## src/rtl/ctrl_unit_16b.sv

```systemverilog
// ctrl_unit_16b: multi-cycle FETCH/DECODE/EXECUTE/MEM/WB/HALT control unit; define CTRL_ILLEGAL_TRAP_EN to trap illegal opcodes into HALT
module ctrl_unit_16b (
  input  logic        clk,
  input  logic        rst_n,
  input  logic [15:0] instr,
  input  logic        instr_valid,
  output logic        instr_ready,
  input  logic        check,
  input  logic        mem_ack,
  output logic [3:0]  ALUC,
  output logic [1:0]  ALUB,
  output logic        Unsig,
  output logic        reg_we,
  output logic        mem_rd,
  output logic        mem_wr,
  output logic        pc_en,
  output logic        pc_sel,
  output logic        halted,
  output logic        illegal
);
  typedef enum logic [2:0] {FETCH, DECODE, EXECUTE, MEM, WB, HALT} state_t;
  state_t      state;
  logic [15:0] ir;
  logic [3:0]  op;
  logic [3:0]  alu_d;
  logic        trap;
  assign op = ir[15:12];
`ifdef CTRL_ILLEGAL_TRAP_EN
  assign trap = op inside {[4'h9:4'hE]};
`else
  assign trap = 1'b0;
`endif
  always_comb begin
    alu_d = op == 4'h1 ? {2'b01, ir[1:0]} :
            op == 4'h2 ? {2'b10, ir[1:0]} :
            op == 4'h3 ? {3'b110, ir[0]} :
            (op == 4'h4 || op == 4'h5 || op == 4'h6) ? 4'b1100 :
            op == 4'h7 ? 4'b1101 : 4'b0000;
  end
  always_ff @(posedge clk) begin
    if (!rst_n) begin
      state       <= FETCH;
      ir          <= '0;
      ALUC        <= '0;
      ALUB        <= '0;
      Unsig       <= 1'b0;
      instr_ready <= 1'b1;
      reg_we      <= 1'b0;
      mem_rd      <= 1'b0;
      mem_wr      <= 1'b0;
      pc_en       <= 1'b0;
      pc_sel      <= 1'b0;
      halted      <= 1'b0;
      illegal     <= 1'b0;
    end else begin
      pc_en  <= 1'b0;
      pc_sel <= 1'b0;
      reg_we <= 1'b0;
      unique case (state)
        FETCH: if (instr_valid) begin
          ir          <= instr;
          instr_ready <= 1'b0;
          state       <= DECODE;
        end
        DECODE: begin
          ALUC  <= alu_d;
          ALUB  <= op == 4'h7 ? ir[11:10] : 2'b00;
          Unsig <= op == 4'h7 && ir[9];
          state <= EXECUTE;
        end
        EXECUTE: begin
          if (op == 4'hF || trap) begin
            halted <= 1'b1;
            state  <= HALT;
            if (trap) illegal <= 1'b1;
          end else if (op >= 4'h1 && op <= 4'h4) begin
            reg_we <= 1'b1;
            state  <= WB;
          end else if (op == 4'h5 || op == 4'h6) begin
            mem_rd <= op == 4'h5;
            mem_wr <= op == 4'h6;
            state  <= MEM;
          end else begin
            // NOP, BR, JMP (and untrapped illegal opcodes) retire straight to FETCH
            pc_en       <= 1'b1;
            pc_sel      <= op == 4'h7 ? check : op == 4'h8;
            instr_ready <= 1'b1;
            state       <= FETCH;
          end
        end
        MEM: if (mem_ack) begin
          mem_rd <= 1'b0;
          mem_wr <= 1'b0;
          if (op == 4'h5) begin
            reg_we <= 1'b1;
            state  <= WB;
          end else begin
            pc_en       <= 1'b1;
            instr_ready <= 1'b1;
            state       <= FETCH;
          end
        end
        WB: begin
          pc_en       <= 1'b1;
          instr_ready <= 1'b1;
          state       <= FETCH;
        end
        HALT: state <= HALT;
        default: state <= FETCH;
      endcase
    end
  end
endmodule

```

## config.mk

```make
export PLATFORM = ihp-sg13g2
export DESIGN_NAME = ctrl_unit_16b
export DESIGN_NICKNAME = d
export VERILOG_FILES = /design/src/rtl/ctrl_unit_16b.sv
export SDC_FILE = /design/constraint.sdc
export NUM_CORES = 1
export LEC_CHECK = 0
export BUFFER_PORTS_ARGS = -buffer_cell sg13g2_buf_2
export CAP_MARGIN = 20
export CORE_UTILIZATION = 59
export CTS_CLUSTER_SIZE = 7
export DETAILED_ROUTE_END_ITERATION = 6
export PLACE_DENSITY = 0.95
export SYNTH_ARGS = -nofsm -noshare
export SYNTH_HDL_FRONTEND = slang
export SYNTH_SLANG_ARGS = --single-unit
```

## constraint.sdc

```tcl
create_clock -name clk -period 2.8 [get_ports clk]
set_input_delay 0.42 -clock clk [delete_from_list [all_inputs] [get_ports clk]]
set_output_delay 0.42 -clock clk [all_outputs]
set_load 0.01 [all_outputs]
```

# Yosys cells after proc, flatten, opt, wreduce, memory -nomap -nowiden
# Index checks and enable logic that the tools add are counted.
# totals
output_inout_bits,15
elab_cells,92
reg_bits,33
# classes
muxes,41
bitwise,2
n_reduce_logical,14
n_eq_ne,21
n_lt_le_gt_ge,2
# op_table
cell,count
$mux 1,23
$mux 4,5
$eq 4x3->1 const B,4
$mux 3,5
$pmux 3 s5,1
$ne 2x2->1 const B,7
$eq 4x2->1 const B,2
$eq 4x4->1 const B,2
$reduce_and 7->1,1
$eq 3x2->1 const B,2
$eq 3x3->1 const B,2
$pmux 1 s2,3
$reduce_and 2->1,3
$reduce_and 5->1,1
$reduce_or 5->1,1
$eq 4x1->1 const B,1
$ge 4x1->1 const B,1
$le 4x3->1 const B,1
$mux 2,2
$pmux 1 s4,1
$reduce_bool 4->1,1
$eq 3x1->1 const B,1
$logic_not 3->1,1
$logic_or 1x1->1,3
other kinds (4),6

# Depth between registers and ports, before layout
# Gate-level depths: netlist of the first run.
# logic_depth
ltp_word,7
ltp_mapped,6

# Worst setup path before layout of the first run
# No wires, ideal clock.
# synth_path
kind,reg-to-reg
from,reg state[1]
to,reg ALUC[0]
path_stages_with_launch,7
required_ns,2.680
setup_slack_ns,1.859
n_path_buf,2
arrival_time_ns,0.821
cell_sequence,dfrbpq_1 > buf_16 > or2_2 > or2_1 > buf_4 > or3_1 > a21oi_2
# synth_between
elab_chain_cells,1
# synth_rtl
element,line_no,source
from (decl),22,state_t state;
from (signal assigned),42,state <= FETCH;
from (signal assigned),63,state <= DECODE;
from (signal assigned),69,state <= EXECUTE;
$eq 3x1->1,59,unique case (state)
to (signal assigned),66,ALUC <= alu_d;
to (decl),10,"output logic [3:0] ALUC,"
# No other way between the ends.
# A chain may end at the register's enable or synchronous reset.

# Worst setup path in the final report of the first run
# layout_path
from,reg state[0]
to,reg ir[15]
# layout_between
elab_chain_cells,2
# layout_rtl
element,line_no,source
$logic_not 3->1,59,
$reduce_and 2->1 (no line),--,
to (signal assigned),61,ir <= instr;
to (decl),23,logic [15:0] ir;
# No other way between the ends.

==> results.toml, run 1 <==
[power_and_ir_drop]
p_comb_frac = 0.174
powerDensity_nw_per_um2 = 257
switching_share = 0.222
internal_power_w = 0.000622
clkPwrFrac = 0.146
p_leak_nw = 89.5
switchingPower_w = 0.000177
ir_drop_mv = 4.79
seqPwrFrac = 0.680

[setup_path]
crit_path_start = "state[0]"
r2r_cells = 7
r2r-start = "state[0]"
reg2reg_to = "ir[15]"
cp-start-kind = "register"
criticalPathCategory = "reg -> reg"
cp-end-kind = "register"
crit_arrival_ns = 1.42
worstPathRequired_ns = 2.90
critPathMaxFanout = 8
regToRegSetupSlack_ns = 1.48
crit_end = "ir[15]"

[grt]
grt_pass1_vias = 1360
track_usage = 0.0675
grt_max_degree = 9
antenna_found_initial = 0
gr-total-overflow = 0
grt_pass1_wl_um = 8010

[clocking]
cts_setup_buffers = 0
clock_sinks = 26
cts_buffers = 5
cts_root_buffer = "buf_2"
cts_hold_buf = 0
cts_resized = 0
clock_latency_ns = 0.21
clockBufferDepth = 2
htreeDepth = 2
cts_tree = "done"
cts.reportedPaths.clkPinSlew_ns = 0.08

[yosys]
ys_warn_count = 1
synthMuxAreaShare = 0.00727
synth_compound_area_frac = 0.166
yosys.area.top_type = "dfrbpq_1"
synth_xor_area_frac = 0.00529
synthSimpleGateAreaFrac = 0.257
synth_comb_area_leader = "simple AND/OR/NAND/NOR gates"
seq_area_frac_synth = 0.464
synth_area_leaders = "dfrbpq_1, a21oi_1, nand2_1"
syn_avg_cell_area_um2 = 15.9
synthCells = 173
ys_ff_latch = 26
synthDistinctLibCells = 35
synth_ff_type = "dfrbpq_1"
syn_area_um2 = 2750
synth_top_area_frac = 0.464

[sta]
timing.final.crit_share = 0.472
drv_fanout = 0
maxSlewHeadroom = 0.895
fmax_ghz = 0.756
maxSlewViolCount = 0
fin_crit_ns = 1.32
rsz0062_at_grt = "false"
tns_ns = 0
setup_viol = 0
worst_slew_pin_slew_ns = 0.263
hold_violations = 0
clock-skew-final_ns = 0.00923

[routing]
antenna_left = 0
vias_per_cell = 5.74
routed_wl_um = 4780
first_iter_violations = 92
route.detailed.drc = 0
drt-wirelength-per-cell_um = 20.5
drtPass1Iterations = 4
vias = 1338

[final_layout]
layout-drive-gt1-share = 0.172
nFillCells = 224
fin_cells = 233
finalNetCount = 254
antenna_cells = 0
area_growth_pct = 13.2

[placement]
hpwl_um = 3840
io_buffers = 27
gp_congestion = 0.490
dp.cells = 226

[worst_hold_path]
hp-class = "reg -> reg"

[floorplanning]
fp.dieArea_um2 = 10700
nWellTaps = 0
die_y_um = 103
start_util = 0.631
core-area_um2 = 4350
die_w_um = 103
io_pins = 36
rows = 17

[outcome]
status = "finished clean"

[flow_run]
cap_viol_max_count = 0
how the worst min path moves through the flow:
stage          slack, ns      to     start  cells past startpoint
3_5_place_dp        0.27  pc_sel  state[0]                      1
5_1_grt             0.32  pc_sel  state[0]                      1
6_report            0.30  pc_sel  state[0]                      1
3_3_place_gp        0.27  pc_sel  state[0]                      1
4_1_cts             0.29  pc_sel  state[0]                      1
2_1_floorplan       0.27   ir[1]     ir[1]                      2
cells by family after synthesis:
group                     after synthesis
AOI/OAI and AO/OA                      46
DFF                                    26
and+or+nand+nor                        78
muxes                                   1
buffers and inverters                  19
other                                   2
xor gates and xnor gates                1
synth_stat cells, drive strengths merged (4+ instances only):
cell type / count
a21o: 4
a21oi: 23
a22oi: 8
and2: 4
buf: 13
dfrbpq: 26
inv: 6
nand2: 17
nand2b: 8
nand3: 13
nor2: 13
nor2b: 4
nor3: 5
nor4: 5
o21ai: 10
critical path, cell delays in order (launching register included):
cell and delay (ns):
dfrbpq_1 0.22, buf_1 0.14, buf_1 0.17, nor3_2 0.26, nand2_1 0.12, buf_1 0.16
nand2_1 0.07, a21oi_1 0.07
cell type report:
type                            count  area (um2)  area share
Sequential cell                    26        1270       0.410
Multi-Input combinational cell    126        1200       0.386
Timing Repair Buffer               41         347       0.112
Tie cell                           27         196      0.0631
Clock buffer                        5        45.4      0.0146
Inverter                            6        36.3      0.0117
Clock inverter                      2        10.9     0.00350
layout by cell type, fill, tap and decap left out:
cell,n
o21ai_1,10
or3_1,1
nor3_1,4
and2_1,4
a21oi_2,1
tiehi,26
tielo,1
nand3_1,13
or2_1,2
buf_1,14
nor4_2,1
a221oi_1,1
a21oi_1,22
inv_2,2
a21o_1,4
mux2_2,1
a22oi_1,8
nor2b_1,4
nor3_2,1
or4_1,1
nand2b_1,8
buf_2,32
nand3b_1,2
nand2_1,17
nor2_1,13
or3_2,1
xor2_1,1
nand4_1,1
dfrbpq_1,26
or2_2,1
nor4_1,4
inv_1,6
power by group through the flow:
stage | registers, W | clock network (W) | logic (W)
detailed placement | 0.000555 | 0 | 0.000137
global route | 0.000544 | 0.000138 | 0.000155
CTS | 0.000543 | 0.000120 | 0.000137
floorplan | 0.000552 | 0 | 0.000123
global placement | 0.000554 | 0 | 0.000133
finish | 0.000544 | 0.000117 | 0.000139
per-layer routing:
layer,global-route usage,routed length [um],up-vias
Metal1,-,-,716
Metal2,0.190,2720,585
Metal3,0.0913,1890,37
Metal4,0.00276,172,0
Metal5,0,0,-
state kept, by name (all words and copies together) (netlist names), 2 cells and up:
register / cells
ir: 9
state: 3
ALUB: 2
ALUC: 4
metrics by stage:
step	area, um2	total power, W	hold WS [ns]	worst slack [ns]	util
after floorplan	2930	0.000675	0.273	1.86	-
after global placement	3050	0.000687	0.273	1.55	0.701
after detailed placement	3050	0.000691	0.271	1.52	0.701
after CTS	3110	0.000801	0.294	1.49	0.714
after global routing	3110	0.000837	0.315	1.38	0.714
final	3110	0.000800	0.297	1.48	0.714
No activity file was read; power rests on OpenSTA's default activity.
==> run 2: changes to the inputs <==
Settings changed: CORE_UTILIZATION 59 to 49, PLACE_DENSITY 0.95 to 0.88.
Clock period 2.8 ns to 1.1 ns, I/O delays scaled along.
==> run 2 against run 1 <==
- die area up 13%
- total power rose to 2.7 times the previous value
- final cell count is 4.3% higher
- routed wire length up 3.5%
- combinational power rose to 2.7 times the previous value
- register-to-register slack got worse by 1.4 ns
- count of clock-buffer cells in the layout stayed put
- maximum frequency increased by 33%
- via count up 3.7%
- non-clock buffer count up 10
- sequential power rose to 2.6 times the previous value
- hold slack worse by 0.15 ns
==> results.toml, run 2 (synthesis results as in run 1) <==
[clocking]
clock_latency_ns = 0.20
cts_buffers = 5
cts_tree = "done"
cts.reportedPaths.clkPinSlew_ns = 0.05
htreeDepth = 2
clockBufferDepth = 2
cts_root_buffer = "buf_4"
clock_sinks = 26
cts_resized = 0
cts_setup_buffers = 0
cts_hold_buf = 0

[routing]
first_iter_violations = 89
drt-wirelength-per-cell_um = 20.4
vias_per_cell = 5.71
vias = 1387
routed_wl_um = 4950
route.detailed.drc = 0
drtPass1Iterations = 4
antenna_left = 0

[setup_path]
crit_path_start = "state[0]"
critPathMaxFanout = 8
cp-end-kind = "register"
crit_arrival_ns = 1.06
cp-start-kind = "register"
criticalPathCategory = "reg -> reg"
r2r-start = "state[0]"
worstPathRequired_ns = 1.16

[worst_hold_path]
hp-start = "rst_n"
hp-class = "in -> reg"

[power_and_ir_drop]
powerDensity_nw_per_um2 = 669
ir_drop_mv = 5.18
p_leak_nw = 140

[sta]
tns_ns = 0
fmax_ghz = 1.00
clock-skew-final_ns = 0.00342
timing.final.crit_share = 0.907
maxSlewViolCount = 0
rsz0062_at_grt = "false"
drv_fanout = 0
worst_slew_pin_slew_ns = 0.217
maxSlewHeadroom = 0.913
setup_ws_ns = 0.102
fin_crit_ns = 0.998
hold_violations = 0
hold-worst-slack_ns = 0.143
setup_viol = 0

[floorplanning]
rows = 19
io_pins = 36
die_w_um = 110
core-area_um2 = 5340
die_y_um = 110
nWellTaps = 0
start_util = 0.514
fp.dieArea_um2 = 12100

[placement]
gp_congestion = 0.474
io_buffers = 27
hpwl_um = 4040
dpl_cell_area_um2 = 3130
dp_slack_ns = 0.121

[final_layout]
nFillCells = 314
top_regs = "ir x9, ALUC x4, state x3"
final_cell_mix = "buf_2, tiehi, dfrbpq_1"
layout-drive-gt1-share = 0.177
area_growth_pct = 17.4
antenna_cells = 0
fin_area_um2 = 3220
finalNetCount = 264
fin_util = 0.603
multi_input_area_um2 = 1200
largest-register = "ir"
regArea_um2 = 1280
final_common_cell = "buf_2"
largest_register_ffs = 9

[outcome]
status = "finished clean"

[grt]
gr-total-overflow = 0
antenna_found_initial = 0
grt_pass1_wl_um = 8150
grt_pass1_vias = 1350
track_usage = 0.0599
grt_max_degree = 9

[flow_run]
cap_viol_max_count = 0
-- run 2: layout make-up --
| type | count | share of cell area |
|---|---|---|
| sequential | 26 | 0.396 |
| timing repair buffer | 51 | 0.132 |
| clock inverter | 2 | 0.00338 |
| multi-input combinational | 126 | 0.374 |
| inverter | 6 | 0.0113 |
| clock buffer | 5 | 0.0225 |
| tie | 27 | 0.0608 |
-- run 2: layer usage --
metal   part of all wire  routed length (um)  track usage  vias up
Metal5            0.0057                  28            0        -
Metal4             0.053                 261     0.000799        5
Metal3              0.40                2000       0.0893       57
Metal2              0.54                2660        0.159      589
Metal1                 -                   -            -      736
-- run 2: per-stage QoR --
stage          cells  power, W
2_1_floorplan    198   0.00172
3_3_place_gp     236   0.00177
3_5_place_dp     236   0.00178
4_1_cts          243   0.00216
5_1_grt          243   0.00225
6_report         243   0.00216
-- run 2: critical path: stages, from the launching register on --
cell and delay, ns:
dfrbpq_1 0.28, buf_1 0.17, nor2_1 0.08, or4_1 0.23, a221oi_1 0.12
-- run 2: path summary, 6_finish.rpt --
check | slack (ns) | cells after the start | to
max | 0.10 | 4 | pc_en
min | 0.14 | 2 | ALUC[2]
max reg2reg | 0.10 | 4 | pc_en
min reg2reg | 0.30 | 2 | ALUC[0]
-- run 2: power breakdown --
part	internal, W	switching, W
sequential	0.00136	0.0000378
clock	0.000174	0.000205
combinational	0.000153	0.000228
==> run 3: changes to the inputs <==
Settings changed: SETUP_SLACK_MARGIN set to 0.5.
==> run 3 against run 2 <==
- sequential power about the same
- final cell count grew 15%
- sequential cell count did not move
- count of clock-buffer cells in the layout rose by 1
- die area unchanged
- critical endpoint unchanged
- largest cell class unchanged
- highest routed layer unchanged
==> results.toml, run 3 (synthesis results as in run 1) <==
[outcome]
status = "finished clean"

[floorplanning]
die_w_um = 110
io_pins = 36
die_y_um = 110
core-area_um2 = 5340
nWellTaps = 0
rows = 19
start_util = 0.514
fp.dieArea_um2 = 12100

[worst_hold_path]
hp-class = "in -> reg"

[routing]
drt-wirelength-per-cell_um = 19.8
drtPass1Iterations = 4
routed_wl_um = 5550
route.detailed.drc = 0
antenna_left = 0
vias = 1523
vias_per_cell = 5.44
first_iter_violations = 149

[setup_path]
crit_arrival_ns = 1.01
cp-end-kind = "register"
critPathMaxFanout = 6
cp-start-kind = "register"
worstPathRequired_ns = 1.15
criticalPathCategory = "reg -> reg"

[power_and_ir_drop]
p_comb_frac = 0.215
seqPwrFrac = 0.618
clkPwrFrac = 0.167
internal_power_w = 0.00178
ir_drop_mv = 5.00
switchingPower_w = 0.000495
finalPower_w = 0.00227
powerDensity_nw_per_um2 = 627
p_leak_nw = 128
switching_share = 0.218

[grt]
gr-total-overflow = 0
track_usage = 0.0627
antenna_found_initial = 0
grt_pass1_wl_um = 8620
grt_max_degree = 9
grt_pass1_vias = 1464

[sta]
tns_ns = 0
maxSlewViolCount = 0
worst_slew_pin_slew_ns = 0.193
rsz0062_at_grt = "true"
timing.final.crit_share = 0.873
hold_violations = 0
setup_viol = 0
fin_crit_ns = 0.960
fmax_ghz = 1.04
maxSlewHeadroom = 0.923
clock-skew-final_ns = 0.00508
drv_fanout = 0
hold-worst-slack_ns = 0.148

[final_layout]
fin_area_um2 = 3620
nFillCells = 267
fin_cells = 280
area_growth_pct = 31.9
antenna_cells = 0
layout-drive-gt1-share = 0.271
finalNetCount = 300
final_common_cell = "buf_1"
largest_register_ffs = 9
largest-register = "ir"
top_regs = "ir x9, ALUC x4, state x3"
final_cell_mix = "buf_1, buf_2, tiehi"

[clocking]
cts_root_buffer = "buf_4"
clockBufferDepth = 2
cts.reportedPaths.clkPinSlew_ns = 0.05
clock_latency_ns = 0.20
cts_buffers = 5
clock_sinks = 26
cts_tree = "done"
htreeDepth = 2

[placement]
gp_congestion = 0.486
dpl_cell_area_um2 = 3140
dp.cells = 233
hpwl_um = 3930
io_buffers = 27

[flow_run]
cap_viol_max_count = 0
==> run 3: cell types whose count changed in the layout (fill, tap and decap cells not counted), moves of 2 or more <==
cell,change
nand2_2,+3
nor2_2,+2
buf_1,+24
buf_2,+10
dfrbpq_1,-11
nand2_1,-3
dfrbpq_2,+11
nor2_1,-2
buf_8,+3
==> run 3: power by group through the flow <==
stage	clock network, W	registers [W]	logic [W]
finish	0.000379	0.00140	0.000488
CTS	0.000393	0.00140	0.000409
global route	0.000438	0.00141	0.000536
detailed placement	0	0.00142	0.000363
global placement	0	0.00142	0.000353
floorplan	0	0.00141	0.000332
==> run 3: final cells by class <==
class	instances	area [um2]	area share
multi-input cells	126	1250	0.344
inverters	6	36.3	0.0100
clock inverters	2	10.9	0.00301
flip-flops and latches	26	1300	0.358
tie cells	27	196	0.0541
repair buffers	87	755	0.209
clock buffers	6	79.8	0.0221
==> run 3: per-layer routing <==
layer	up-vias	track usage	share of wire	routed length, um
Metal2	656	0.169	0.55	3050
Metal3	59	0.0914	0.39	2180
Metal5	-	0	0.0016	9
Metal1	806	-	-	-
Metal4	2	0.00120	0.056	313
==> run 3: final timing paths <==
kind	slack, ns	cells after the start	startpoint	end
hold reg to reg	0.30	2	ir[1]	ir[1]
setup / recovery	0.14	5	state[0]	pc_en
hold / removal	0.15	3	instr[9]	ir[9]
setup reg to reg	0.14	5	state[0]	pc_en
==> run 3: through the flow <==
step                      utilization  worst slack [ns]
after detailed placement        0.587            0.0601
final                           0.677             0.140
after CTS                       0.639             0.131
after floorplan                     -             0.177
after global placement          0.587             0.106
after global routing            0.677            0.0578
==> run 3: worst max-delay path, stage by stage, from the launching register on <==
cell and delay (ns):
dfrbpq_2 0.22, buf_2 0.10, or2_1 0.08, a21oi_1 0.06, or4_1 0.19, a221oi_1 0.16
==> run 3: timing repair <==
action                                  CTS  global route
cloned                                    0             0
resized for setup                         9            19
endpoints found under the setup margin   40            40
pin swaps                                 4            22
hold buffers                              0             0
setup buffers                            22            17
